### src/rtl/ctrl_pkg.sv
// Shared definitions for the multicycle control unit: FSM state encoding,
// opcode / ext sub-op constants, PSR flag positions, condition codes and
// datapath mux selector values.
package ctrl_pkg;

  typedef enum logic [3:0] {
    S_FETCH, S_DECODE, S_RTYPE, S_ITYPE, S_WB, S_MEMADR, S_LOAD,
    S_LDWB, S_STORE, S_BRANCH, S_JCOND, S_JAL, S_FAULT
  } state_t;

  // opCode1 classes
  localparam logic [3:0] OP_RTYPE = 4'h0;
  localparam logic [3:0] OP_EXT   = 4'h4;
  localparam logic [3:0] OP_CMPI  = 4'hB;
  localparam logic [3:0] OP_BCOND = 4'hC;

  // opCode2 sub-ops under OP_EXT, and the compare ALU function
  localparam logic [3:0] SUB_LOAD  = 4'h0;
  localparam logic [3:0] SUB_STOR  = 4'h4;
  localparam logic [3:0] SUB_JAL   = 4'h8;
  localparam logic [3:0] SUB_JCOND = 4'hC;
  localparam logic [3:0] FN_CMP    = 4'hB;
  localparam logic [3:0] ALU_ADD   = 4'h5;

  // PSR flag bit positions
  localparam int PSR_C = 0;
  localparam int PSR_L = 2;
  localparam int PSR_F = 5;
  localparam int PSR_Z = 6;
  localparam int PSR_N = 7;

  // condition codes
  localparam logic [3:0] CC_EQ = 4'h0, CC_NE = 4'h1, CC_CS = 4'h2, CC_CC = 4'h3,
                         CC_HI = 4'h4, CC_LS = 4'h5, CC_GT = 4'h6, CC_LE = 4'h7,
                         CC_FS = 4'h8, CC_FC = 4'h9, CC_LO = 4'hA, CC_HS = 4'hB,
                         CC_LT = 4'hC, CC_GE = 4'hD, CC_UC = 4'hE;

  // mux selectors
  localparam logic [1:0] PC_INC  = 2'd0, PC_DISP = 2'd1, PC_REG  = 2'd2;
  localparam logic [1:0] WB_ALU  = 2'd0, WB_MEM  = 2'd1, WB_LINK = 2'd2;

  function automatic logic is_itype(input logic [3:0] op);
    case (op)
      4'h1, 4'h2, 4'h3, 4'h5, 4'h9, 4'hB, 4'hD, 4'hE: return 1'b1;
      default:                                        return 1'b0;
    endcase
  endfunction

  // logical immediates are zero-extended, arithmetic ones sign-extended
  function automatic logic is_zext(input logic [3:0] op);
    case (op)
      4'h1, 4'h2, 4'h3, 4'hD: return 1'b1;
      default:                return 1'b0;
    endcase
  endfunction

endpackage

### src/rtl/cond_eval.sv
// Combinational Bcond/Jcond evaluator.
//   cc   in  4  condition code field (instr[11:8])
//   psr  in  8  processor status register (C=0, L=2, F=5, Z=6, N=7)
//   cond out 1  condition holds
module cond_eval
  import ctrl_pkg::*;
(
  input  logic [3:0] cc,
  input  logic [7:0] psr,
  output logic       cond
);

  logic c, l, f, z, n;
  assign c = psr[PSR_C];
  assign l = psr[PSR_L];
  assign f = psr[PSR_F];
  assign z = psr[PSR_Z];
  assign n = psr[PSR_N];

  // PSR bits 1, 3 and 4 take no part in any condition
  logic unused_psr;
  assign unused_psr = ^{psr[4:3], psr[1]};

  always_comb begin
    cond = 1'b0;
    case (cc)
      CC_EQ: cond = z;
      CC_NE: cond = !z;
      CC_CS: cond = c;
      CC_CC: cond = !c;
      CC_HI: cond = l;
      CC_LS: cond = !l;
      CC_GT: cond = n;
      CC_LE: cond = !n;
      CC_FS: cond = f;
      CC_FC: cond = !f;
      CC_LO: cond = !z && !l;
      CC_HS: cond = z || l;
      CC_LT: cond = !z && !n;
      CC_GE: cond = z || n;
      CC_UC: cond = 1'b1;
      default: cond = 1'b0;
    endcase
  end

endmodule

### src/rtl/multicycle_ctrl_fsm.sv
// Multicycle control unit for a 16-bit CR16-style datapath. Sequences
// fetch/decode/execute/memory/writeback, handshakes memory via mem_ready with
// a stall timeout, evaluates branch conditions and latches a sticky fault.
//   clk, reset                       clock, async active-high reset
//   opCode1/opCode2/conditionCode    instruction fields from the IR
//   PSR                              status flags for Bcond/Jcond
//   mem_ready                        memory completes the access this cycle
//   mem_req/mem_we/addr_sel          memory interface control
//   ir_en/pc_en/pc_src               IR load, PC update and PC source
//   src_b/zero_ext/alu_ctrl/psr_en   ALU operand, extension, function, flags
//   reg_we/wb_sel                    register writeback enable and source
//   fault                            sticky until reset
module multicycle_ctrl_fsm
  import ctrl_pkg::*;
#(
  parameter int WIDTH   = 16,
  parameter int REGBITS = 4,
  parameter int TIMEOUT = 15,
  parameter int TO_BITS = 4
) (
  input  logic       clk,
  input  logic       reset,
  input  logic [3:0] opCode1,
  input  logic [3:0] opCode2,
  input  logic [3:0] conditionCode,
  input  logic [7:0] PSR,
  input  logic       mem_ready,
  output logic       mem_req,
  output logic       mem_we,
  output logic       addr_sel,
  output logic       ir_en,
  output logic       pc_en,
  output logic [1:0] pc_src,
  output logic       src_b,
  output logic       zero_ext,
  output logic [3:0] alu_ctrl,
  output logic       psr_en,
  output logic       reg_we,
  output logic [1:0] wb_sel,
  output logic       fault
);

  if (TIMEOUT < 0 || TIMEOUT >= (1 << TO_BITS) || WIDTH < 1 || REGBITS < 1) begin : g_bad_param
    $error("multicycle_ctrl_fsm: illegal parameter combination");
  end

  // stall count at which the next stalled cycle reaches TIMEOUT
  localparam logic [TO_BITS-1:0] TO_LAST = TO_BITS'((TIMEOUT == 0) ? 0 : TIMEOUT - 1);

  state_t              state, state_next;
  logic [TO_BITS-1:0]  tcnt;
  logic                cond, wait_st, tmo;

  cond_eval u_cond (.cc(conditionCode), .psr(PSR), .cond(cond));

  assign wait_st = (state == S_FETCH) || (state == S_LOAD) || (state == S_STORE);
  // a ready on the final stalled cycle still completes the access
  assign tmo = (TIMEOUT != 0) && wait_st && !mem_ready && (tcnt == TO_LAST);

  always_ff @(posedge clk or posedge reset) begin
    if (reset) state <= S_FETCH;
    else       state <= state_next;
  end

  // clears on every state change, so each FETCH/LOAD/STORE visit starts at 0
  always_ff @(posedge clk or posedge reset) begin
    if (reset)                     tcnt <= '0;
    else if (state_next != state)  tcnt <= '0;
    else if (wait_st && !mem_ready) tcnt <= tcnt + 1'b1;
  end

  always_comb begin
    state_next = state;
    mem_req    = 1'b0;
    mem_we     = 1'b0;
    addr_sel   = 1'b0;
    ir_en      = 1'b0;
    pc_en      = 1'b0;
    pc_src     = PC_INC;
    src_b      = 1'b0;
    zero_ext   = 1'b0;
    alu_ctrl   = ALU_ADD;
    psr_en     = 1'b0;
    reg_we     = 1'b0;
    wb_sel     = WB_ALU;
    fault      = 1'b0;
    // gating on reset makes an in-flight request drop asynchronously
    if (!reset) begin
      case (state)
        S_FETCH: begin
          mem_req = 1'b1;
          if (mem_ready) begin
            ir_en      = 1'b1;
            pc_en      = 1'b1;
            state_next = S_DECODE;
          end else if (tmo) state_next = S_FAULT;
        end
        S_DECODE: begin
          if (opCode1 == OP_RTYPE)      state_next = S_RTYPE;
          else if (is_itype(opCode1))   state_next = S_ITYPE;
          else if (opCode1 == OP_BCOND) state_next = S_BRANCH;
          else if (opCode1 == OP_EXT) begin
            case (opCode2)
              SUB_LOAD, SUB_STOR: state_next = S_MEMADR;
              SUB_JAL:            state_next = S_JAL;
              SUB_JCOND:          state_next = S_JCOND;
              default:            state_next = S_FAULT;
            endcase
          end else state_next = S_FAULT;
        end
        S_RTYPE: begin
          alu_ctrl   = opCode2;
          psr_en     = 1'b1;
          // CMP only sets flags, so it skips writeback
          state_next = (opCode2 == FN_CMP) ? S_FETCH : S_WB;
        end
        S_ITYPE: begin
          alu_ctrl   = opCode1;
          src_b      = 1'b1;
          psr_en     = 1'b1;
          zero_ext   = is_zext(opCode1);
          state_next = (opCode1 == OP_CMPI) ? S_FETCH : S_WB;
        end
        S_WB: begin
          reg_we     = 1'b1;
          state_next = S_FETCH;
        end
        S_MEMADR: begin
          addr_sel   = 1'b1;
          state_next = (opCode2 == SUB_LOAD) ? S_LOAD : S_STORE;
        end
        S_LOAD: begin
          mem_req  = 1'b1;
          addr_sel = 1'b1;
          if (mem_ready) state_next = S_LDWB;
          else if (tmo)  state_next = S_FAULT;
        end
        S_LDWB: begin
          reg_we     = 1'b1;
          wb_sel     = WB_MEM;
          state_next = S_FETCH;
        end
        S_STORE: begin
          mem_req  = 1'b1;
          mem_we   = 1'b1;
          addr_sel = 1'b1;
          if (mem_ready) state_next = S_FETCH;
          else if (tmo)  state_next = S_FAULT;
        end
        S_BRANCH: begin
          pc_en      = cond;
          pc_src     = PC_DISP;
          state_next = S_FETCH;
        end
        S_JCOND: begin
          pc_en      = cond;
          pc_src     = PC_REG;
          state_next = S_FETCH;
        end
        S_JAL: begin
          reg_we     = 1'b1;
          wb_sel     = WB_LINK;
          pc_en      = 1'b1;
          pc_src     = PC_REG;
          state_next = S_FETCH;
        end
        S_FAULT:  fault      = 1'b1;
        default:  state_next = S_FAULT;
      endcase
    end
  end

endmodule

### config.mk
export PLATFORM = asap7
export DESIGN_NAME = multicycle_ctrl_fsm
export DESIGN_NICKNAME = d
export VERILOG_FILES = /design/src/rtl/ctrl_pkg.sv /design/src/rtl/cond_eval.sv /design/src/rtl/multicycle_ctrl_fsm.sv
export SDC_FILE = /design/constraint.sdc
export NUM_CORES = 1
export LEC_CHECK = 0
export ABC_AREA = 1
export BUFFER_PORTS_ARGS = -buffer_cell BUFx2_ASAP7_75t_R
export CORE_MARGIN = 1
export CORE_UTILIZATION = 39
export CORNER = TC
export CTS_CLUSTER_SIZE = 8
export DETAILED_ROUTE_END_ITERATION = 8
export PLACE_DENSITY = 0.64
export SETUP_SLACK_MARGIN = 40.0
export SYNTH_ARGS = -nofsm -noshare
export SYNTH_HDL_FRONTEND = slang
export SYNTH_SLANG_ARGS = --single-unit
### constraint.sdc
# times in ps, capacitances in fF
create_clock -name clk -period 390 [get_ports clk]
set_clock_uncertainty 10 [all_clocks]
set_input_delay 39 -clock clk [delete_from_list [all_inputs] [get_ports clk]]
set_output_delay 39 -clock clk [all_outputs]
set_load 10 [all_outputs]
# After elaboration in Yosys (flattened, before gate mapping)
# Memories as Yosys holds them, arrays and structs flattened.
# Cells that the tools add are included.
# op_classes
eq_ne	39
muxes	48
add_sub_neg	1
reduce_logical	28
# ops
cell	count
$eq A4 B4 Y1 const B	19
$mux W4	13
$eq A4 B3 Y1 const B	10
$pmux W4 S9	1
$eq A4 B2 Y1 const B	6
$mux W1	24
$logic_not A4 Y1	4
$pmux W1 S15	1
$eq A4 B1 Y1 const B	3
$pmux W4 S3	1
$reduce_or A3 Y1	3
$pmux W2 S2	2
$pmux W4 S2	1
$reduce_or A2 Y1	4
$logic_not A1 Y1	6
$mux W3	2
$reduce_or A5 Y1	1
$add A4 B1 Y4 const B	1
$logic_and A1 B1 Y1	4
$logic_or A1 B1 Y1	4
$mux W2	2
$ne A4 B4 Y1	1
$reduce_or A4 Y1	1
$pmux W1 S3	1
$reduce_bool A2 Y1	1
# totals
inputBits	23
mem_count	1
register_bits	8
romBits	16
word_cells	119
out_inout_bits	18
# memory_table
memory	words	word_bits	rd	rd_ports_with_merged_regs	write_ports	line	text
(name not given)	16	1	1	0	0	ctrl_pkg.sv:43	case (op)

# Longest topological paths before layout
# depth
depth_word	11
ltp_mapped	13
ltp_nobuf	12

# Hierarchy
# From an unflattened synthesis, not the netlist that was laid out.
# unflattened
hier_cells	236
hier_area_um2	24.990
# modules_own_cells
mod	instances	cells_each	seq_area_each_um2	area_each_um2
multicycle_ctrl_fsm	1	186	3.033	20.164
cond_eval	1	50	0.000	4.826

# Least setup slack after synthesis
# OpenSTA, ideal clock, no wires.
# synth_path
kind	register to output
start	register state[1]
end	output zero_ext
n_path_buf	0
path_slack_ps	56.0
arrival_ps	285.0
stages_incl_launch_ff	5
required_time_ps	341.0
path_cell_list	DFFASRHQNx1 -> NOR2x1 -> NAND2x1 -> NOR2x1 -> AND5x1
# synth_via
elab_chain_cells	3
# synth_rtl
element	line	text
from (decl)	multicycle_ctrl_fsm.sv:50	state_t state, state_next;
from (signal assigned)	multicycle_ctrl_fsm.sv:62	else state <= state_next;
$eq A4 B2 Y1	multicycle_ctrl_fsm.sv:89	case (state)
$mux W1	multicycle_ctrl_fsm.sv:89	
$mux W1	multicycle_ctrl_fsm.sv:88	if (!reset) begin
to (decl)	multicycle_ctrl_fsm.sv:35	output logic zero_ext,
# No other way between the ends.

# Final worst setup path
# layout_path
start	register state[0]
end	output pc_en
# layout_via
elab_chain_cells	4
elab_cells_between_ends	7
classes_between	eq/ne: 3; mux: 2; reduce/logical: 2
# layout_rtl
element	line	text
$eq A4 B4 Y1	multicycle_ctrl_fsm.sv:89	
$reduce_or A2 Y1 (no line)	--	
$pmux W1 S3 (*)	multicycle_ctrl_fsm.sv:89	
$mux W1 (*)	multicycle_ctrl_fsm.sv:88	
to (decl)	multicycle_ctrl_fsm.sv:32	output logic pc_en,
# Every way passes the cells marked *; elsewhere a longest branch is shown, timed or not.

==> summary.md <==
| Metric | Value |
|---|---|
| Worst R2R Setup Slack | 73 ps |
| Clock latency on the worst-skew pair | 37 ps |
| Clock root cell | BUFx2 |
| Worst Slack Setup Final | 54.6 ps |
| Crit end category | output port |
| Synth cell count leaders | 32 x NAND2x1, 29 x INVx1, 26 x NOR2x1 |
| Vias in the first global route | 1,792 |
| Tot GR Track Use | 0.0635 |
| Final setup viols | 0 |
| Cts hold-fix bufs | 0 |
| Worst slack, placed | 49.3 ps |
| Library cells used by synthesis | 31 |
| CP Launch Type | flop |
| Total Wirelength | 436 um |
| Post-route DRC | 0 |
| Final period util | 0.860 |
| Top-count cell post-synth | NAND2x1 |
| # IOs | 41 |
| TritonCTS clock tree | built |
| Worst-margin pin slew | 59.4 ps |
| Max Freq | 2980 MHz |
| Initial DRC count | 11 |
| Top_reg_cell synth | DFFASRHQNx1 |
| Cells after Synth | 213 |
| Area leader, netlist | DFFASRHQNx1 |
| RSZ-0062 raised after global routing | no |
| Pin count of the biggest net entering global routing | 21 |
| Critical Path AT | 286 ps |
| Hold Vio Cnt, Final | 0 |
| YS warnings | 1 |
| PortBufs | 37 |
| Vias/cell | 5.71 |
| Post-Syn Area | 22.6 sq um |
| Fin crit period | 335 ps |
| Cts bufs inserted | 3 |
| Share of layout cells above drive strength 1 | 0.341 |
| Worst path bufs/invs | 4 |
| Starting Density | 0.411 |
| Setup_tns | 0 ps |
| Max-slew violation count | 0 |
| Leak pwr | 0.0228 uW |
| Synth area leaders | DFFASRHQNx1 13%, NAND2x1 12%, NOR2x1 10% |
| Status | finished clean |
| Crit Path Category | flop to output port |
| Pwr Density | 2520 nW/um^2 |
| DP Cell Count | 303 |
| Synthesis-to-layout area growth | 20.2% |
| Synth Area per Inst | 0.106 sq um |
| Clock buffer depth | 2 |
| Critical path's slowest cell | DFFASRHQNx1 |
| Chip height | 9.62 um |
| Synth Register Bits | 8 |
| Gr ovfl total | 0 |
| Relative slew margins | 0.814 |
| CP Cell Sequence | BUFx6f -> INVx5 -> NOR2x2 -> NOR2x1 -> INVx1 -> AND2x2 -> OAI21x1 -> AOI21x1 -> BUFx2 |
| Max-cap violation count | 0 |
| Max FO, Critical Path | 5 |
| Vias | 1,781 |
| Drt pass-1 iters | 4 |
| First-pass GRT wire length | 754 um |
| Delay-heaviest family, CP | buffers and inverters |
| Clk sinks | 8 |
| Hold Path Origin | reset |
| Antenna Violating Nets Remaining | 0 |
| Die X | 9.62 um |
| # diodes | 0 |
| Worst r2r src | state[0]$_DFF_PP0_ |
| CTS H-Tree Depth | 1 |
| FF-to-FF End | tcnt[0]$_DFFE_PP0P_ |
| Hold WC Path Type | primary input to flop |
| Finished Layout Cells | 312 |
| Layout Nets | 283 |
| # rows | 27 |
| R2R cell count | 10 |
| Async SR Flop Fraction | 1.00 |
| Fin util | 0.493 |
| Required @ worst endpoint | 341 ps |
| RD Place Congestion | 0.531 |
| Post-synth top area share | 0.134 |
| Hold Crit Depth | 4 |
| Clock-pin slew on the worst setup and hold paths | 15 ps |
| DP Wirelength | 374 um |
| Routed len/inst | 1.40 um |
| CORE AREA | 55.1 sq um |
| Total die area | 92.5 sq um |
| Hold-critical path endpoint | state[2]$_DFF_PP0_ |
| CP peak stage delay | 79 ps |
| Post-synthesis sequential area ratio | 0.134 |
| Worst VDD drop | 0.577 mV |
[worst reg2reg max path, stage by stage (launching register included)]
cell	delay, ps
DFFASRHQNx1	79
BUFx3	33
NAND2x2	11
INVx2	14
NAND2x1	17
AOI21x1	25
AOI21x1	18
AOI21x1	20
XOR2x1	26
OAI21x1	27
NOR3x1	19
[kinds of logic (layout without fill, tap and decap cells)]
logic type	count (synthesis)	after routing	synth area share
flip-flops	8	8	0.134
other	1	8	0.00193
AND/OR/NAND/NOR	106	106	0.470
XOR/XNOR	5	5	0.0361
AO/OA/AOI/OAI	45	45	0.227
buffers and inverters	48	86	0.130
[cells in the final DEF (no fill, tap or decap), types with 5 or more instances in the layout]
cell type,instances
AND2x2,11
AND3x1,11
AO21x1,6
AOI21x1,14
BUFx2,40
BUFx3,7
DFFASRHQNx1,8
INVx1,29
INVx2,5
NAND2x1,32
NOR2x1,26
NOR2x2,5
NOR3x1,7
OA21x2,5
OAI21x1,12
TIEHIx1,8
[state kept, by name, summed over array words and instances (netlist names)]
name and cells:
state 4, tcnt 4
[through the flow]
stage          power, uW  cell area, sq um  hold WS [ps]
2_1_floorplan       46.3              22.9          53.5
3_3_place_gp        51.6              26.3          76.2
3_5_place_dp        51.8              26.3          76.8
4_1_cts             68.7              27.0          36.7
5_1_grt             72.0              27.2          36.8
6_report            68.6              27.2          37.3
[metal layers]
metal,GRT usage,vias up,wire length (um)
M5,0.0138,0,12
M1,-,758,-
M2,0.136,939,166
M6,0,0,0
M7,0,-,0
M3,0.130,68,210
M4,0.0278,16,46
[where the power goes]
part,switching [uW],leakage (uW),internal (uW),total [uW]
registers,0.566,0.00132,16.9,17.4
logic,22.4,0.0213,13.1,35.6
clock network,7.73,0.000205,7.85,15.6
[how the worst max path moves through the flow]
| stage | start | end | slack, ps | cells past startpoint |
|---|---|---|---|---|
| finish | state[0]$_DFF_PP0_ | pc_en | 55 | 9 |
| global route | state[0]$_DFF_PP0_ | pc_en | 42 | 9 |
| CTS | state[0]$_DFF_PP0_ | pc_en | 45 | 7 |
| detailed placement | state[2]$_DFF_PP0_ | tcnt[0]$_DFFE_PP0P_ | 49 | 10 |
| global placement | state[2]$_DFF_PP0_ | tcnt[0]$_DFFE_PP0P_ | 51 | 10 |
| floorplan | state[1]$_DFF_PP0_ | zero_ext | 56 | 4 |
[repair_timing]
| action | 4_1_cts | 5_1_grt |
|---|---|---|
| cloned | 0 | 0 |
| gates resized for setup | 0 | 0 |
| setup endpoints to repair | 4 | 3 |
| endpoints found under the hold margin | 0 | 0 |
| setup buffers | 5 | 1 |
[layout make-up]
cell class | instances | area, sq um
clock buffer | 3 | 0.219
tap | 54 | 1.57
sequential | 8 | 3.03
fill | 341 | 27.9
multi-input combinational | 156 | 16.6
timing repair buffer | 46 | 3.60
tie | 8 | 0.350
inverter | 37 | 1.81
(Power assumes the default switching activity.)
